This design was run with modified .lib files in place of the original ASAP7 PDK's. Gate delays, capacitances and power were changed (see the excerpt below), so these are not the results of the original ASAP7. The PDK's .lef, .gds and wire RC files are unchanged.

<file path="src/rtl/rr_arb_pkg.sv">
// Shared types and default sizing for the round-robin mux arbiter family.
package rr_arb_pkg;

  typedef enum logic {
    ARB_EMPTY = 1'b0,
    ARB_FULL  = 1'b1
  } arb_state_t;

  localparam int DEF_WIDTH   = 8;
  localparam int DEF_NUM_REQ = 4;

endpackage

</file>
<file path="src/rtl/rr_priority_pick.sv">
// Combinational rotate-and-find-first: returns the first set bit of req at or
// after index start, wrapping past N-1 back to 0.
module rr_priority_pick #(
  parameter  int N  = 4,
  localparam int IW = $clog2(N)
) (
  input  logic [N-1:0]  req,
  input  logic [IW-1:0] start,
  output logic          found,
  output logic [IW-1:0] idx
);

  int unsigned cand;

  // Scan farthest-first so the nearest hit to start is the last one written.
  always_comb begin
    found = 1'b0;
    idx   = '0;
    cand  = 0;
    for (int i = N - 1; i >= 0; i--) begin
      cand = int'(start) + i;
      if (cand >= N) cand = cand - N;
      if (req[cand[IW-1:0]]) begin
        found = 1'b1;
        idx   = cand[IW-1:0];
      end
    end
  end

endmodule

</file>
<file path="src/rtl/rr_mux_arbiter.sv">
// Round-robin arbiter feeding a single-entry registered output stage.
// Optional burst locking on in_last is enabled by defining ARB_LOCK_EN.
module rr_mux_arbiter
  import rr_arb_pkg::*;
#(
  parameter  int WIDTH     = DEF_WIDTH,
  parameter  int NUM_REQ   = DEF_NUM_REQ,
  localparam int SEL_WIDTH = $clog2(NUM_REQ)
) (
  input  logic                     clk,
  input  logic                     rst,
  input  logic [NUM_REQ-1:0]       in_valid,
  input  logic [NUM_REQ*WIDTH-1:0] in_data,
  input  logic [NUM_REQ-1:0]       in_last,
  output logic [NUM_REQ-1:0]       in_ready,
  output logic                     out_valid,
  output logic [WIDTH-1:0]         out_data,
  output logic [SEL_WIDTH-1:0]     out_sel,
  input  logic                     out_ready
);

  localparam logic [SEL_WIDTH-1:0] LAST_IDX = SEL_WIDTH'(NUM_REQ - 1);

  arb_state_t           state_q, state_d;
  logic [WIDTH-1:0]     data_q, data_d;
  logic [SEL_WIDTH-1:0] sel_q, sel_d;
  logic [SEL_WIDTH-1:0] last_grant_q, last_grant_d;
  logic [SEL_WIDTH-1:0] start, pick_idx, g;
  logic                 pick_found, found, load, xfer;
  logic [WIDTH-1:0]     req_data [NUM_REQ];

  for (genvar i = 0; i < NUM_REQ; i++) begin : g_unpack
    assign req_data[i] = in_data[i*WIDTH +: WIDTH];
  end

  assign start = (last_grant_q == LAST_IDX) ? '0 : last_grant_q + 1'b1;

  rr_priority_pick #(.N(NUM_REQ)) u_pick (
    .req   (in_valid),
    .start (start),
    .found (pick_found),
    .idx   (pick_idx)
  );

`ifdef ARB_LOCK_EN
  logic                 lock_q, lock_d;
  logic [SEL_WIDTH-1:0] lock_id_q, lock_id_d;

  // A locked channel is reserved for lock_id even while it has nothing to send.
  assign found = lock_q | pick_found;
  assign g     = lock_q ? lock_id_q : pick_idx;

  always_comb begin
    lock_d    = lock_q;
    lock_id_d = lock_id_q;
    if (xfer) begin
      lock_d    = ~in_last[g];
      lock_id_d = g;
    end
  end

  always_ff @(posedge clk) begin
    if (rst) begin
      lock_q    <= 1'b0;
      lock_id_q <= '0;
    end else begin
      lock_q    <= lock_d;
      lock_id_q <= lock_id_d;
    end
  end
`else
  logic unused_last;
  assign unused_last = ^in_last;
  assign found       = pick_found;
  assign g           = pick_idx;
`endif

  assign load = (state_q == ARB_EMPTY) || (out_ready && state_q == ARB_FULL);

  always_comb begin
    in_ready = '0;
    if (load && found && !rst) in_ready[g] = 1'b1;
  end

  assign xfer = in_valid[g] & in_ready[g];

  always_comb begin
    state_d      = state_q;
    data_d       = data_q;
    sel_d        = sel_q;
    last_grant_d = last_grant_q;
    if (xfer) begin
      state_d      = ARB_FULL;
      data_d       = req_data[g];
      sel_d        = g;
      last_grant_d = g;
    end else if (state_q == ARB_FULL && out_ready) begin
      state_d = ARB_EMPTY;
    end
  end

  always_ff @(posedge clk) begin
    if (rst) begin
      state_q      <= ARB_EMPTY;
      data_q       <= '0;
      sel_q        <= '0;
      last_grant_q <= LAST_IDX;
    end else begin
      state_q      <= state_d;
      data_q       <= data_d;
      sel_q        <= sel_d;
      last_grant_q <= last_grant_d;
    end
  end

  assign out_valid = (state_q == ARB_FULL);
  assign out_data  = data_q;
  assign out_sel   = sel_q;

  a_hold_stable : assert property (@(posedge clk) disable iff (rst)
    (out_valid && !out_ready) |=> ($stable(out_data) && $stable(out_sel)));

endmodule

</file>
<file path="config.mk">
export PLATFORM = asap7
export DESIGN_NAME = rr_mux_arbiter
export DESIGN_NICKNAME = d
export VERILOG_FILES = /design/src/rtl/rr_arb_pkg.sv /design/src/rtl/rr_priority_pick.sv /design/src/rtl/rr_mux_arbiter.sv
export SDC_FILE = /design/constraint.sdc
export NUM_CORES = 1
export LEC_CHECK = 0
export BUFFER_PORTS_ARGS = -buffer_cell BUFx4_ASAP7_75t_R
export CAP_MARGIN = 10
export CORE_MARGIN = 1
export CORE_UTILIZATION = 47
export CORNER = TC
export DETAILED_ROUTE_END_ITERATION = 12
export PLACE_DENSITY = 0.92
export SETUP_SLACK_MARGIN = 10.0
export SKIP_CTS_REPAIR_TIMING = 1
export SLEW_MARGIN = 20
export SYNTH_ARGS = -nofsm -noshare
export SYNTH_HDL_FRONTEND = slang
export SYNTH_SLANG_ARGS = --single-unit
export TC_NLDM_LIB_FILES = /design/modified/asap7sc7p5t_AO_RVT_TT_nldm_211120.lib /design/modified/asap7sc7p5t_INVBUF_RVT_TT_nldm_220122.lib /design/modified/asap7sc7p5t_OA_RVT_TT_nldm_211120.lib /design/modified/asap7sc7p5t_SIMPLE_RVT_TT_nldm_211120.lib /design/modified/asap7sc7p5t_SEQ_RVT_TT_nldm_220123.lib
</file>
<file path="constraint.sdc">
# times in ps, capacitances in fF
create_clock -name clk -period 230 [get_ports clk]
set_input_delay 23 -clock clk [delete_from_list [all_inputs] [get_ports clk]]
set_output_delay 23 -clock clk [all_outputs]
set_load 2 [all_outputs]
</file>
<file path="asap7_excerpts/config.mk">
# From asap7/config.mk (excerpt)
# The design's config.mk overrides what is set with ?=.
export DONT_USE_CELLS          = *x1p*_ASAP7* *xp*_ASAP7*
export DONT_USE_CELLS          += SDF* ICG*
export MIN_ROUTING_LAYER       ?= M2
export MIN_CLK_ROUTING_LAYER   ?= M4
export MAX_ROUTING_LAYER       ?= M7
</file>
<file path="asap7_excerpts/tech.lef">
# From asap7/lef/asap7_tech_1x_201209.lef (excerpt)
LAYER M2
  TYPE ROUTING ;
  DIRECTION HORIZONTAL ;
  WIDTH 0.018 ;
  PITCH 0.045 0.036 ;
END M2
LAYER M3
  TYPE ROUTING ;
  DIRECTION VERTICAL ;
  PITCH 0.036 ;
  WIDTH 0.018 ;
END M3
LAYER M4
  TYPE ROUTING ;
  DIRECTION HORIZONTAL ;
  PITCH 0.048 ;
  WIDTH 0.024 ;
END M4
LAYER M5
  TYPE ROUTING ;
  DIRECTION VERTICAL ;
  PITCH 0.048 ;
  WIDTH 0.024 ;
END M5
LAYER M6
  TYPE ROUTING ;
  DIRECTION HORIZONTAL ;
  PITCH 0.064 ;
  WIDTH 0.032 ;
END M6
LAYER M7
  TYPE ROUTING ;
  DIRECTION VERTICAL ;
  PITCH 0.064 ;
  WIDTH 0.032 ;
  TYPE ROUTING ;
  DIRECTION VERTICAL ;
END M7
# From asap7/lef/asap7sc7p5t_28_R_1x_220121a.lef (excerpt)
SITE asap7sc7p5t
  CLASS CORE ;
  SIZE 0.054 BY 0.270 ;
END asap7sc7p5t
</file>
<file path="asap7_excerpts/setRC.tcl">
# From asap7/setRC.tcl (excerpt)
# Resistance in kohm and capacitance in fF, per um of wire. Final timing uses extracted values instead.
set_layer_rc -layer M2 -resistance 4.62311E-02 -capacitance 1.84542E-01
set_layer_rc -layer M3 -resistance 3.63251E-02 -capacitance 1.53955E-01
set_layer_rc -layer M4 -resistance 2.03083E-02 -capacitance 1.89434E-01
set_layer_rc -layer M5 -resistance 1.93005E-02 -capacitance 1.71593E-01
set_layer_rc -layer M6 -resistance 1.18619E-02 -capacitance 1.76146E-01
set_layer_rc -layer M7 -resistance 1.25311E-02 -capacitance 1.47030E-01
set_wire_rc -signal -resistance 3.23151E-02 -capacitance 1.73323E-01
set_wire_rc -clock -resistance 5.13971E-02 -capacitance 1.44549E-01
</file>
<file path="asap7_excerpts/modified/cells.lib">
/* modified .lib: these are not the original PDK's values */
/* An excerpt, not the whole library; the values are the modified ones that the flow read. It holds,
   for a selection of cell families, the type with the most total area after synthesis of run 1. It
   also covers part of the worst setup path after synthesis of run 1. Delay tables are given for
   some arcs of that path, cut to the rows and columns near its slews and loads. Of an arc's
   conditions, only those that set its delay on the path are kept. The other tables are samples, cut
   to their first index points. All files have the units and conditions of the first. Everything
   else is left out. */
/* /design/modified/asap7sc7p5t_AO_RVT_TT_nldm_211120.lib (modified) */
library (asap7sc7p5t_AO_RVT_TT_nldm_211120) {
  delay_model : table_lookup;
  capacitive_load_unit (1,ff);
  leakage_power_unit : "1pW";
  time_unit : "1ps";
  voltage_unit : "1V";
  nom_voltage : 0.7;
  lu_table_template (delay_template_7x7_x1) {
    variable_1 : input_net_transition;
    variable_2 : total_output_net_capacitance;
  }
  cell (AO21x1_ASAP7_75t_R) {
    area : 0.08748;
    pin (Y) {
      direction : output;
      function : "(A1 * A2) + (B)";
      timing () {
        related_pin : "A2";
        timing_sense : positive_unate;
        timing_type : combinational;
        cell_rise (delay_template_7x7_x1) {
          index_1 ("5, 10");
          index_2 ("0.72, 1.44, 2.88");
          values ( \
            "15.7956, 18.8988, 24.5413", \
            "17.2294, 20.3264, 25.9726" \
          );
        }
      }
    }
    pin (A1) {
      direction : input;
      capacitance : 0.505983;
    }
    pin (A2) {
      direction : input;
      capacitance : 0.518718;
    }
    pin (B) {
      direction : input;
      capacitance : 0.519371;
    }
  }
  cell (AO221x2_ASAP7_75t_R) {
    area : 0.16038;
    leakage_power () {
      value : 206.858;
    }
    pin (Y) {
      direction : output;
      function : "(A1 * A2) + (B1 * B2) + (C)";
      timing () {
        related_pin : "B1";
        timing_sense : positive_unate;
        timing_type : combinational;
        when : "(A1 * !A2 * B2 * !C)";
        cell_rise (delay_template_7x7_x1) {
          index_1 ("5, 10, 20");
          index_2 ("1.44, 2.88");
          values ( \
            "26.4632, 30.4558", \
            "27.8204, 31.8097", \
            "30.7972, 34.7762" \
          );
        }
      }
    }
    pin (A1) {
      direction : input;
      capacitance : 0.428928;
    }
    pin (A2) {
      direction : input;
      capacitance : 0.397792;
    }
    pin (B1) {
      direction : input;
      capacitance : 0.470979;
    }
    pin (B2) {
      direction : input;
      capacitance : 0.441092;
    }
    pin (C) {
      direction : input;
      capacitance : 0.437968;
    }
  }
}
/* /design/modified/asap7sc7p5t_INVBUF_RVT_TT_nldm_220122.lib (modified) */
library (asap7sc7p5t_INVBUF_RVT_TT_nldm_211120) {
  lu_table_template (delay_template_7x7_x1) {
    variable_1 : input_net_transition;
    variable_2 : total_output_net_capacitance;
  }
  power_lut_template (power_template_7x7_x1) {
    variable_1 : input_transition_time;
    variable_2 : total_output_net_capacitance;
  }
  cell (BUFx12f_ASAP7_75t_R) {
    area : 0.26244;
    leakage_power () {
      value : 998.625;
    }
    pin (Y) {
      direction : output;
      function : "A";
    }
    pin (A) {
      direction : input;
      capacitance : 2.20231;
    }
  }
  cell (BUFx6f_ASAP7_75t_R) {
    area : 0.1458;
    pin (Y) {
      direction : output;
      function : "A";
      timing () {
        related_pin : "A";
        timing_sense : positive_unate;
        timing_type : combinational;
        cell_rise (delay_template_7x7_x1) {
          index_1 ("5, 10, 20");
          index_2 ("2.88, 5.76, 11.52");
          values ( \
            "11.898, 13.8594, 17.3039", \
            "13.3001, 15.2575, 18.7069", \
            "15.9777, 17.9271, 21.3622" \
          );
        }
      }
    }
    pin (A) {
      direction : input;
      capacitance : 1.1307;
    }
  }
  cell (INVx1_ASAP7_75t_R) {
    area : 0.04374;
    leakage_power () {
      value : 68.0412;
    }
    pin (Y) {
      direction : output;
      function : "!A";
      timing () {
        related_pin : "A";
        timing_sense : negative_unate;
        timing_type : combinational;
        cell_rise (delay_template_7x7_x1) {
          index_1 ("5, 10, 20");
          index_2 ("0.72, 1.44, 2.88");
          values ( \
            "4.3515, 6.19999, 9.81256", \
            "5.4806, 7.31802, 10.9071", \
            "7.30372, 9.61922, 13.3337" \
          );
        }
      }
      internal_power () {
        related_pin : "A";
        rise_power (power_template_7x7_x1) {
          index_1 ("5, 10, 20");
          index_2 ("0.72, 1.44");
          values ( \
            "0.11185, 0.114776", \
            "0.106938, 0.109699", \
            "0.105216, 0.106961" \
          );
        }
      }
    }
    pin (A) {
      direction : input;
      capacitance : 0.675722;
    }
  }
}
/* /design/modified/asap7sc7p5t_OA_RVT_TT_nldm_211120.lib (modified) */
library (asap7sc7p5t_OA_RVT_TT_nldm_211120) {
  lu_table_template (delay_template_7x7_x1) {
    variable_1 : input_net_transition;
    variable_2 : total_output_net_capacitance;
  }
  power_lut_template (power_template_7x7_x1) {
    variable_1 : input_transition_time;
    variable_2 : total_output_net_capacitance;
  }
  cell (OA21x2_ASAP7_75t_R) {
    area : 0.10206;
    leakage_power () {
      value : 254.285;
    }
    pin (Y) {
      direction : output;
      function : "(A1 * B) + (A2 * B)";
      timing () {
        related_pin : "A2";
        timing_sense : positive_unate;
        timing_type : combinational;
        cell_rise (delay_template_7x7_x1) {
          index_1 ("5, 10");
          index_2 ("1.44, 2.88");
          values ( \
            "15.5714, 18.3626", \
            "16.6888, 19.4809" \
          );
        }
      }
      internal_power () {
        related_pin : "B";
        when : "(!A1 * A2)";
        rise_power (power_template_7x7_x1) {
          index_1 ("5, 10, 20");
          index_2 ("1.44, 2.88");
          values ( \
            "0.205958, 0.215911", \
            "0.201568, 0.21122", \
            "0.196606, 0.201074" \
          );
        }
      }
    }
    pin (A1) {
      direction : input;
      capacitance : 0.482575;
    }
    pin (A2) {
      direction : input;
      capacitance : 0.508855;
    }
    pin (B) {
      direction : input;
      capacitance : 0.498209;
    }
  }
}
/* /design/modified/asap7sc7p5t_SIMPLE_RVT_TT_nldm_211120.lib (modified) */
library (asap7sc7p5t_SIMPLE_RVT_TT_nldm_211120) {
  lu_table_template (delay_template_7x7_x1) {
    variable_1 : input_net_transition;
    variable_2 : total_output_net_capacitance;
  }
  cell (AND2x4_ASAP7_75t_R) {
    area : 0.1458;
    pin (Y) {
      direction : output;
      function : "(A * B)";
      timing () {
        related_pin : "B";
        timing_sense : positive_unate;
        timing_type : combinational;
        cell_rise (delay_template_7x7_x1) {
          index_1 ("5, 10, 20");
          index_2 ("2.88, 5.76");
          values ( \
            "12.1391, 14.4743", \
            "13.1163, 15.4434", \
            "15.1951, 17.5163" \
          );
        }
      }
    }
    pin (A) {
      direction : input;
      capacitance : 1.04328;
    }
    pin (B) {
      direction : input;
      capacitance : 1.00615;
    }
  }
  cell (AND3x1_ASAP7_75t_R) {
    area : 0.08748;
    leakage_power () {
      value : 181.368;
    }
    pin (Y) {
      direction : output;
      function : "(A * B * C)";
    }
    pin (A) {
      direction : input;
      capacitance : 0.60155;
    }
    pin (B) {
      direction : input;
      capacitance : 0.564075;
    }
    pin (C) {
      direction : input;
      capacitance : 0.563336;
    }
  }
  cell (NAND2x1_ASAP7_75t_R) {
    area : 0.08748;
    leakage_power () {
      value : 149.626;
    }
    pin (Y) {
      direction : output;
      function : "(!A) + (!B)";
      timing () {
        related_pin : "A";
        timing_sense : negative_unate;
        timing_type : combinational;
        cell_rise (delay_template_7x7_x1) {
          index_1 ("5, 10");
          index_2 ("0.72, 1.44");
          values ( \
            "11.1035, 14.2752", \
            "12.939, 16.2148" \
          );
        }
      }
    }
    pin (A) {
      direction : input;
      capacitance : 0.871361;
    }
    pin (B) {
      direction : input;
      capacitance : 0.871491;
    }
  }
  cell (NOR2x1_ASAP7_75t_R) {
    area : 0.08748;
    leakage_power () {
      value : 132.121;
    }
    pin (Y) {
      direction : output;
      function : "(!A * !B)";
      timing () {
        related_pin : "A";
        timing_sense : negative_unate;
        timing_type : combinational;
        cell_rise (delay_template_7x7_x1) {
          index_1 ("5, 10, 20");
          index_2 ("0.72, 1.44, 2.88");
          values ( \
            "10.6356, 13.8507, 20.1845", \
            "12.3586, 15.5991, 21.9659", \
            "15.0944, 18.7002, 25.1011" \
          );
        }
      }
    }
    pin (A) {
      direction : input;
      capacitance : 0.881197;
    }
    pin (B) {
      direction : input;
      capacitance : 0.895118;
    }
  }
  cell (OR3x1_ASAP7_75t_R) {
    area : 0.08748;
    leakage_power () {
      value : 200.537;
    }
    pin (Y) {
      direction : output;
      function : "(A) + (B) + (C)";
      timing () {
        related_pin : "A";
        timing_sense : positive_unate;
        timing_type : combinational;
        cell_rise (delay_template_7x7_x1) {
          index_1 ("5, 10");
          index_2 ("0.72, 1.44");
          values ( \
            "10.7768, 13.2556", \
            "12.1341, 14.6083" \
          );
        }
      }
    }
    pin (A) {
      direction : input;
      capacitance : 0.573764;
    }
    pin (B) {
      direction : input;
      capacitance : 0.53647;
    }
    pin (C) {
      direction : input;
      capacitance : 0.536748;
    }
  }
}
/* /design/modified/asap7sc7p5t_SEQ_RVT_TT_nldm_220123.lib (modified) */
library (asap7sc7p5t_SEQ_RVT_TT_nldm_220123) {
  lu_table_template (delay_template_7x7) {
    variable_1 : input_net_transition;
    variable_2 : total_output_net_capacitance;
  }
  power_lut_template (passive_power_template_7x1) {
    variable_1 : input_transition_time;
  }
  cell (DFFHQNx1_ASAP7_75t_R) {
    area : 0.2916;
    leakage_power () {
      value : 300.955;
    }
    pin (QN) {
      direction : output;
      function : "IQN";
      timing () {
        related_pin : "CLK";
        timing_sense : non_unate;
        timing_type : rising_edge;
        cell_fall (delay_template_7x7) {
          index_1 ("5, 10, 20");
          index_2 ("0.72, 1.44");
          values ( \
            "45.8505, 51.1354", \
            "47.6067, 52.8902", \
            "50.9108, 56.1958" \
          );
        }
      }
    }
    pin (CLK) {
      direction : input;
      capacitance : 0.526957;
      internal_power () {
        when : "(!D * !QN)";
        fall_power (passive_power_template_7x1) {
          index_1 ("5, 10");
          values ( \
            "0.516453, 0.513365" \
          );
        }
      }
    }
    pin (D) {
      direction : input;
      capacitance : 0.620292;
    }
    ff (IQN,IQNN) {
      clocked_on : "CLK";
      next_state : "!D";
    }
  }
}
</file>
Results with the modified .lib:
Use of the excerpt's cells after synthesis of run 1
cells by type
  cell             count  area (sq um)
  DFFHQNx1         13     3.791
  OA21x2           24     2.449
  INVx1            20     0.875
  AO221x2          5      0.802
  AO21x1           8      0.700
  OR3x1            7      0.612
  AND3x1           6      0.525
  BUFx12f          2      0.525
  BUFx6f           3      0.437
  NAND2x1          4      0.350
  AND2x4           2      0.292
  NOR2x1           3      0.262
  other types (9)  25     2.799
  all cells        122    14.420

Slew, load and delay along the worst setup path after synthesis of run 1
OpenSTA, ideal clock, no wires.

launch
  kind = register to register
  launch clock arrival = 0.0 ps

arcs
  cell      pins       transitions   slew at the input (ps)  load capacitance (fF)  cell delay (ps)  output arrival (ps)
  DFFHQNx1  CLK to QN  rise to fall  0.0                     1.13                   47.1             47.1
  BUFx6f    A to Y     fall to fall  22.5                    6.22                   19.9             67.0
  NAND2x1   A to Y     fall to rise  9.7                     0.50                   11.8             78.8
  OA21x2    B to Y     rise to rise  12.5                    1.34                   17.7             96.5
  OA21x2    A2 to Y    rise to rise  9.0                     1.13                   15.9             112.4
  BUFx6f    A to Y     rise to rise  8.4                     5.26                   14.5             126.8
  AND2x4    B to Y     rise to rise  9.7                     2.72                   12.9             139.7
  BUFx12f   A to Y     rise to rise  7.4                     6.20                   13.2             152.9
  AO21x1    A2 to Y    rise to rise  7.9                     0.47                   15.5             168.5
  AO221x2   B1 to Y    rise to rise  8.3                     0.62                   25.1             193.6

end of the path
  arrival time = 193.6 ps
  data required time = 209.6 ps
  path slack = 16.0 ps

Results with the modified .lib:
==> out/summary.txt, run 1 <==
Clk sinks: 13
Max_slew headroom: 81.2%
Clk Latency, worst-skew pair: 34 ps
FMAX: 4060 MHz
Routability Congestion: 0.494
Pwr per Cell Area: 12900 nW/um^2
Worst-Margin Slew: 60.0 ps
M2 global-route usage: 15.7%
Critical Path End Type: primary output
DR WL M4: 38 um
Drt first pass iters: 4
CP max stage delay: 51 ps
Initial core utilization: 48.5%
Mapped Cells: 122
Clock Skews: 2.35 ps
Seq. cell area: 3.79 sq um
Number of global-route vias before repair: 1393
Area leader, netlist: DFFHQNx1
Type of origin of the critical path: register
Vias: 1399
DR WL M3: 184 um
Count of pins over their slew limit: 0
Synth Flop Type: DFFHQNx1
Synth cell count leaders: 24 x OA21x2, 20 x INVx1, 13 x DFFHQNx1
DRC Markers: 0
Synth warn: 1
Final setup viols: 5
Post-synth top area share: 26.3%
First-pass GRT wire length: 575 um
Syn avg cell area: 0.118 sq um
Register bit total from synthesis: 13
Yosys cell types: 21
Fin nets: 233
Pleak: 29.3 nW
Final Hold Fails: 0
RSZ-0062 raised after global routing: yes
Worst-path clk slew: 21 ps
Setup TNS: -64.8 ps
DRT M2 WL: 125 um
Multi-input gate area: 8.81 sq um
Max H-tree Level: 1
Max-cap violations: 0
Crit-path slowest cell: DFFHQNx1
Routing usage on M4: 2.95%
CP Class: reg2out
Failing checks: negative setup slack
Clock root cell: BUFx2
Fraction of layout cells with a size suffix above 1: 60.3%
DIE HEIGHT: 7.54 um
M3 Usage GRT: 15.5%
Overall power: 0.287 mW
Largest net degree at the start of global routing: 12
Buffer depth of the longest clock path: 2
Setup ws final: -16.0 ps
Syn nets: 165
Crit path DAT: 223 ps
GR peak layer: M2
GR Util All Layers: 7.70%
Final Util: 74.6%
Worst Hold Class: in2reg
GRT overflow: 0
Top cells by area, synth: DFFHQNx1 26%, OA21x2 17%, OAI21x1 6.5%, INVx1 6.1%, AO221x2 5.6%
Die ar.: 56.8 sq um
Period minus WS final: 246 ps
# port buffers: 53
DR WL/cell: 1.61 um
Status: finished with violations
Drt initial violations: 19
Count leader, synth: OA21x2
Core Region: 29.7 sq um
Area grow syn2layout: 53.8%
Routed vias/inst: 6.11
Worst-path fanout max: 7
Filler Cell Count: 151
Rows: 20
Num CTS Buffers: 3
Hpwl dp: 287 um
Register area share after synthesis: 26.3%
CTS tree: built
Crit-path most repeated cell: BUFx3
Crit-path cells: BUFx3, OR3x1, AO32x1, BUFx3, AND2x4, AND2x2, BUFx6f
ANT cells: 0
Wirelength, routed: 368 um
Die width: 7.54 um
Period utilization: 107%
CP Data Required Time: 207 ps
Async set-reset flop share out of synthesis: 0%
Worst VDD drop: 7.91 mV
Syn Std Cell Area: 14.4 sq um
# IOs: 58
Antenna-violating nets left: 0
## critical path, delay by kind of cell (launching register included)
kind	cells	cell delay [ps]
buf+inv	3	52
simple gates	3	51
flops	1	51
compound gates	1	34
## kinds of logic after synthesis
group | after synthesis | synth area share (%)
compound gates | 54 | 42.2
buf+inv | 28 | 14.3
flops | 13 | 26.3
simple gates | 27 | 17.3
## final timing paths
kind                            depth (start not counted)            start     endpoint  slack (ps)
worst min register to register                          2       out_sel[1]   out_sel[1]          60
worst min-delay path                                    3              rst    out_valid           9
worst max-delay path                                    7  last_grant_q[1]  in_ready[1]         -16
worst max register to register                          8  last_grant_q[1]  out_data[6]          -2
## routing by layer
metal / up-vias / part of all wire, %
M7: - / 0
M6: 0 / 0
M5: 0 / 5.2
M4: 32 / 10
M3: 111 / 50
M2: 697 / 34
M1: 559 / -
## area by class of cell
class,instances,area share [%]
sequential,13,17.1
clock buffer,4,1.45
timing repair buffer,71,32.5
tap,40,5.26
inverter,20,3.94
multi-input combinational,81,39.7
## state kept, by name, summed over array words and instances (netlist names)
name          count
last_grant_q      2
out_valid         1
out_sel           2
out_data          8
## report_power, final
group	total (mW)	internal [mW]	switching [mW]
registers	0.0796	0.0754	0.00418
clock network	0.0501	0.0264	0.0236
logic	0.157	0.100	0.0571
total	0.287	0.202	0.0849
## layout by cell type (no fill, tap or decap), drive strengths merged
cell	instances
AND2	6
AO21	8
NOR2	3
AOI21	2
AND3	6
OR4	1
NAND2	4
AO32	1
OAI21	8
INV	20
OA21	24
AOI211	2
DFFHQN	13
BUF	75
OR3	7
AO221	6
OA211	3
## per-stage QoR
stage                     setup WS [ps]  instance area (sq um)  hold slack, ps  cells
after floorplan                    16.0                   14.4            26.4    122
after global placement             17.3                   20.5            48.4    214
after detailed placement           15.2                   20.5            48.8    214
after CTS                         -25.6                   20.8            8.39    218
after global routing              -21.7                   22.2            8.61    229
final                             -16.0                   22.2            8.60    229
Note: power is estimated with default switching activity, not from simulation.
==> run 2: changes to the inputs <==
==> constraint.sdc (replaced) <==
# times in ps, capacitances in fF
create_clock -name clk -period 230 [get_ports clk]
set_input_delay 23 -clock clk [delete_from_list [all_inputs] [get_ports clk]]
set_output_delay 23 -clock clk [all_outputs]
set_load 5 [all_outputs]
Results with the modified .lib:
==> run 2 against run 1 <==
  * The flow still finishes with violations (negative setup slack)
  * Worst hold slack got worse by 0.10 ps
  * Register-to-register slack improved by 5 ps
  * Sequential share of layout area fell by 0.089 points
  * Wire length fell by 1.9%
  * First-iteration DRC count rose by 21%
  * Via count fell by 4.5%
  * Clock skew rose by 0.48 ps
  * Setup slack got worse by 6.7 ps
  * Critical endpoint is now in_ready[3]
==> out/summary.txt, run 2 (synthesis results as in run 1) <==
Hpwl dp: 289 um (+0.45%)
Worst VDD drop: 10.0 mV (+27%)
FMAX: 3960 MHz (-2.6%)
Count of pins over their slew limit: 0 (unchanged)
Buffer depth of the longest clock path: 2 (unchanged)
Type of origin of the critical path: register
CP Class: reg2out
Clock Skews: 2.82 ps (+0.475 ps)
DR WL M3: 177 um (-3.8%)
# IOs: 58 (unchanged)
Max_slew headroom: 82.6% (+1.4 points)
Pleak: 29.4 nW (+0.49%)
CP Data Required Time: 207 ps (about the same)
Largest net degree at the start of global routing: 12 (unchanged)
Critical hold path startpoint: rst
Commonest non-fill, non-tap cell in the layout: BUFx4
First-pass GRT wire length: 576 um (+0.17%)
Failing checks: negative setup slack
Worst Hold Class: in2reg
Drt initial violations: 23 (+4)
Area grow syn2layout: 54.6%
Max-cap violations: 0 (unchanged)
Number of global-route vias before repair: 1398 (+0.36%)
Max reg flops: 8 (unchanged)
Pwr per Cell Area: 13600 nW/um^2 (+4.8%)
# port buffers: 53 (unchanged)
Fin area: 22.3 sq um (+0.53%)
Final Hold Fails: 0 (unchanged)
Area after DPL: 20.5 sq um (+0.14%)
Rows: 20 (unchanged)
Fin nets: 234 (+0.43%)
DRT M2 WL: 131 um (+4.8%)
Overall power: 0.302 mW (+5.3%)
Period minus WS final: 253 ps (+6.66 ps)
DRC Markers: 0 (unchanged)
Status: finished with violations
Wirelength, routed: 361 um (-1.9%)
Clk Latency, worst-skew pair: 34 ps (about the same)
Fraction of layout cells with a size suffix above 1: 60.5% (+0.21 points)
GR Util All Layers: 7.62% (-0.082 points)
Crit-path cells: BUFx3, OR3x1, AO32x1, NOR2x1, BUFx3, AND2x4, BUFx6f
Num CTS Buffers: 3 (unchanged)
Crit-path slowest cell: DFFHQNx1
Smallest hold slack: 8.50 ps (-0.101 ps)
Routability Congestion: 0.493 (-0.18%)
Clk sinks: 13 (unchanged)
Period utilization: 110% (+2.9 points)
Critical Path End Type: primary output
Commonest cells after routing, fill and taps aside: 50 x BUFx4, 24 x OA21x2, 20 x INVx1, 16 x BUFx3, 13 x DFFHQNx1
Max H-tree Level: 1 (unchanged)
ANT cells: 0 (unchanged)
Antenna-violating nets left: 0 (unchanged)
Crit path DAT: 230 ps (+7 ps)
Initial core utilization: 48.5% (unchanged)
Die width: 7.54 um (unchanged)
Routed vias/inst: 5.81 (-4.9%)
Die ar.: 56.8 sq um (unchanged)
DIE HEIGHT: 7.54 um (unchanged)
CP delay by family, top: flip-flops
Crit-path most repeated cell: BUFx3
CP max stage delay: 56 ps (+6 ps)
Setup ws final: -22.7 ps (-6.66 ps)
Drt first pass iters: 4 (unchanged)
Reg-to-Reg Start: last_grant_q[1]
GRT overflow: 0 (unchanged)
Core Region: 29.7 sq um (unchanged)
Final setup viols: 4 (-1)
Vias: 1336 (-4.5%)
Clock root cell: BUFx2
Worst-Margin Slew: 55.6 ps (-4.48 ps)
Worst-path clk slew: 23 ps (+2 ps)
DR WL/cell: 1.57 um (-2.3%)
Final Util: 75.0% (+0.39 points)
CP bufs+invs: 3 (unchanged)
DP Worst Slack: 6.37 ps (-8.80 ps)
Worst-path fanout max: 4 (-3)
CTS tree: built
RSZ-0062 raised after global routing: yes
DR WL M4: 30 um (-21%)
Worst Setup SP: last_grant_q[1]
==> run 2: cell types whose count changed in the layout (fill, tap and decap cells not counted), sizes merged <==
| cell | previous run | this run |
|---|---|---|
| BUF | 75 | 76 |
==> run 2: through the flow <==
step,instances,setup TNS (ps)
floorplan,122,0
global placement,215,0
detailed placement,215,0
CTS,219,-127
global route,230,-108
finish,230,-82.8
==> run 2: area by class of cell <==
type / count / area, sq um
Inverter: 20 / 0.875
Fill cell: 145 / 7.45
Tap cell: 40 / 1.17
Timing Repair Buffer: 72 / 7.39
Multi-Input combinational cell: 81 / 8.75
Sequential cell: 13 / 3.79
Clock buffer: 4 / 0.321
==> run 2: where the power goes <==
group	switching, mW	internal (mW)	total (mW)
Combinational	0.0693	0.102	0.171
Clock	0.0248	0.0265	0.0513
Sequential	0.00436	0.0753	0.0797
==> run 2: worst reg2reg max path, delay by kind of cell (launching register included) <==
family / cells / stage delay (ps)
AO/OA/AOI/OAI: 3 / 73
buffers and inverters: 3 / 49
flip-flops: 1 / 56
AND/OR/NAND/NOR: 2 / 37
==> run 2: path summary, 6_finish.rpt <==
check / endpoint / slack (ps) / depth (start not counted)
worst max-delay path: in_ready[3] / -23 / 7
worst min-delay path: out_valid / 9 / 3
worst max register to register: out_data[1] / 2 / 8
worst min register to register: out_sel[0] / 58 / 2
==> run 2: routing by layer <==
layer	global-route usage (%)	part of all wire (%)
M7	0	0
M5	3.01	6.1
M3	15.6	49
M2	15.3	36
M6	0	0
M4	3.31	8.3
==> run 3: changes to the inputs <==
Settings changed: CORE_UTILIZATION 47 to 42, HOLD_SLACK_MARGIN from default to 3.0, PLACE_DENSITY 0.92 to 0.88.
Clock period 230 ps to 210 ps, I/O delays scaled along.
Results with the modified .lib:
==> run 3 against run 2 <==
  * The run still ends with negative setup slack unresolved
  * Global-route usage up 0.15 points
  * Setup slack got worse by 13 ps
  * Non-clock buffer count increased by 6
  * Die area rose by 8.7%
  * Flip-flop and latch count unchanged
  * Clock power rose by 9.7%
  * Utilization fell by 3.7 points
  * Combinational power rose by 24%
  * First-iteration DRC count grew 22%
  * Critical path type unchanged
==> out/summary.txt, run 3 (synthesis results as in run 1) <==
Number of global-route vias before repair: 1411 (+0.93%)
Fin nets: 240 (+2.6%)
Commonest non-fill, non-tap cell in the layout: BUFx4
Largest net degree at the start of global routing: 17 (+5)
Pwr per Cell Area: 15100 nW/um^2 (+11%)
Die ar.: 61.8 sq um (+8.7%)
Status: finished with violations
Period minus WS final: 245 ps
Buffer depth of the longest clock path: 2 (unchanged)
R2R Setup Slk: -26 ps (-28 ps)
DP Worst Slack: -10.6 ps (-17.0 ps)
Worst-Margin Slew: 59.6 ps (+4.02 ps)
Area after DPL: 21.4 sq um (+4.5%)
RSZ-0062 raised after global routing: yes
Worst Setup SP: last_grant_q[1]
CTS tree: built
FMAX: 4080 MHz
CP delay by family, top: flip-flops
Drt initial violations: 28 (+22%)
GR Util All Layers: 7.77% (+0.15 points)
Reg2reg path depth: 9 (+1)
Crit-path slowest cell: DFFHQNx1
Crit path DAT: 224 ps (-5 ps)
Failing checks: negative setup slack
Pleak: 31.9 nW (+8.2%)
DR WL M3: 196 um (+11%)
Antenna-violating nets left: 0 (unchanged)
Max-cap violations: 0 (unchanged)
ANT cells: 0 (unchanged)
Hpwl dp: 303 um (+5.0%)
Levels on crit path: 7 (unchanged)
Type of origin of the critical path: register
Clock root cell: BUFx2
Max_slew headroom: 81.4% (-1.3 points)
Hold Crit Depth: 3 (unchanged)
Worst-path fanout max: 5 (+1)
Die width: 7.86 um (+4.3%)
Smallest hold slack: 6.10 ps (-2.41 ps)
Clock Skews: 2.57 ps (-0.253 ps)
CP max stage delay: 62 ps (+5 ps)
Clk sinks: 13 (unchanged)
Core Region: 33.1 sq um (+11%)
Final Hold Fails: 0 (unchanged)
Filler Cell Count: 176 (+21%)
Max H-tree Level: 1 (unchanged)
Worst-path clk slew: 22 ps (about the same)
Vias: 1412 (+5.7%)
Routed vias/inst: 5.93 (+2.1%)
Wirelength, routed: 401 um (+11%)
DR WL M4: 44 um (+47%)
Max reg flops: 8 (unchanged)
Worst Hold Class: in2reg
GRT overflow: 0 (unchanged)
Count of pins over their slew limit: 0 (unchanged)
Clk Latency, worst-skew pair: 35 ps (about the same)
Routability Congestion: 0.516 (+4.7%)
DR WL/cell: 1.68 um (+7.3%)
Final Util: 71.3% (-3.7 points)
Placed cell count: 223 (+3.7%)
CP Class: reg2out
Drt first pass iters: 3 (-1)
Worst VDD drop: 9.48 mV (-5.4%)
Reg-to-Reg Start: last_grant_q[1]
DRC Markers: 0 (unchanged)
Fin area: 23.6 sq um (+5.7%)
First-pass GRT wire length: 591 um (+2.6%)
R2R Path End: out_data[0]
Area grow syn2layout: 63.4%
CP bufs+invs: 3 (unchanged)
Commonest cells after routing, fill and taps aside: 50 x BUFx4, 24 x OA21x2, 20 x INVx1, 15 x BUFx6f, 14 x BUFx3
Initial core utilization: 43.6% (-4.9 points)
# port buffers: 53 (unchanged)
Period utilization: 117%
Fraction of layout cells with a size suffix above 1: 62.8% (+2.2 points)
DRT M2 WL: 137 um (+4.6%)
Crit-path most repeated cell: BUFx3
Rows: 21 (+5.0%)
CP endpoint: in_ready[3]
DIE HEIGHT: 7.86 um (+4.3%)
Final Non-Filler Cells: 238 (+3.5%)
Critical Path End Type: primary output
# IOs: 58 (unchanged)
Crit-path cells: BUFx3, OAI21x1, AO32x1, NOR2x1, BUFx3, AND2x4, BUFx6f
Final setup viols: 13 (+9)
Setup ws final: -35.3 ps (-12.6 ps)
CP Data Required Time: 189 ps (-18 ps)
Num CTS Buffers: 3 (unchanged)
run 3: worst register-to-register path: stages, from the launching register on:
cell and delay [ps]:
DFFHQNx1 61, BUFx3 25, NAND2x2 13, OA21x2 18, OA21x2 22, AND2x4 18
BUFx6f 15, BUFx6f 11, AO21x1 16, AO221x2 26
run 3: per-layer routing:
metal / part of all wire (%) / GRT usage [%]
M2: 34 / 14.2
M4: 11 / 4.38
M6: 0 / 0
M3: 49 / 16.4
M7: 0 / 0
M5: 5.2 / 3.03
run 3: metrics by stage:
step                total power [mW]  setup TNS, ps
floorplan                      0.211          -1.68
finish                         0.356           -282
detailed placement             0.271          -86.3
global route                   0.365           -333
global placement               0.269          -51.9
CTS                            0.325           -241
run 3: worst min path at each step:
| stage | slack (ps) | startpoint | end |
|---|---|---|---|
| detailed placement | 47 | rst | out_valid |
| finish | 6 | rst | out_valid |
| CTS | 6 | rst | out_valid |
| floorplan | 24 | rst | out_valid |
| global route | 5 | rst | out_valid |
| global placement | 46 | rst | out_valid |
run 3: layout make-up:
type                       count  area [sq um]  share of cell area, %
multi-input combinational     81          8.94                   37.9
tap                           42          1.22                   5.20
timing repair buffer          78          8.41                   35.7
inverter                      20         0.875                   3.71
sequential                    13          3.79                   16.1
clock buffer                   4         0.321                   1.36
run 3: report_power, final:
group,internal (mW),total (mW),switching [mW],leakage [nW]
clock network,0.0290,0.0563,0.0273,0.395
registers,0.0825,0.0876,0.00505,3.87
logic,0.130,0.212,0.0815,27.6
total,0.242,0.356,0.114,31.9
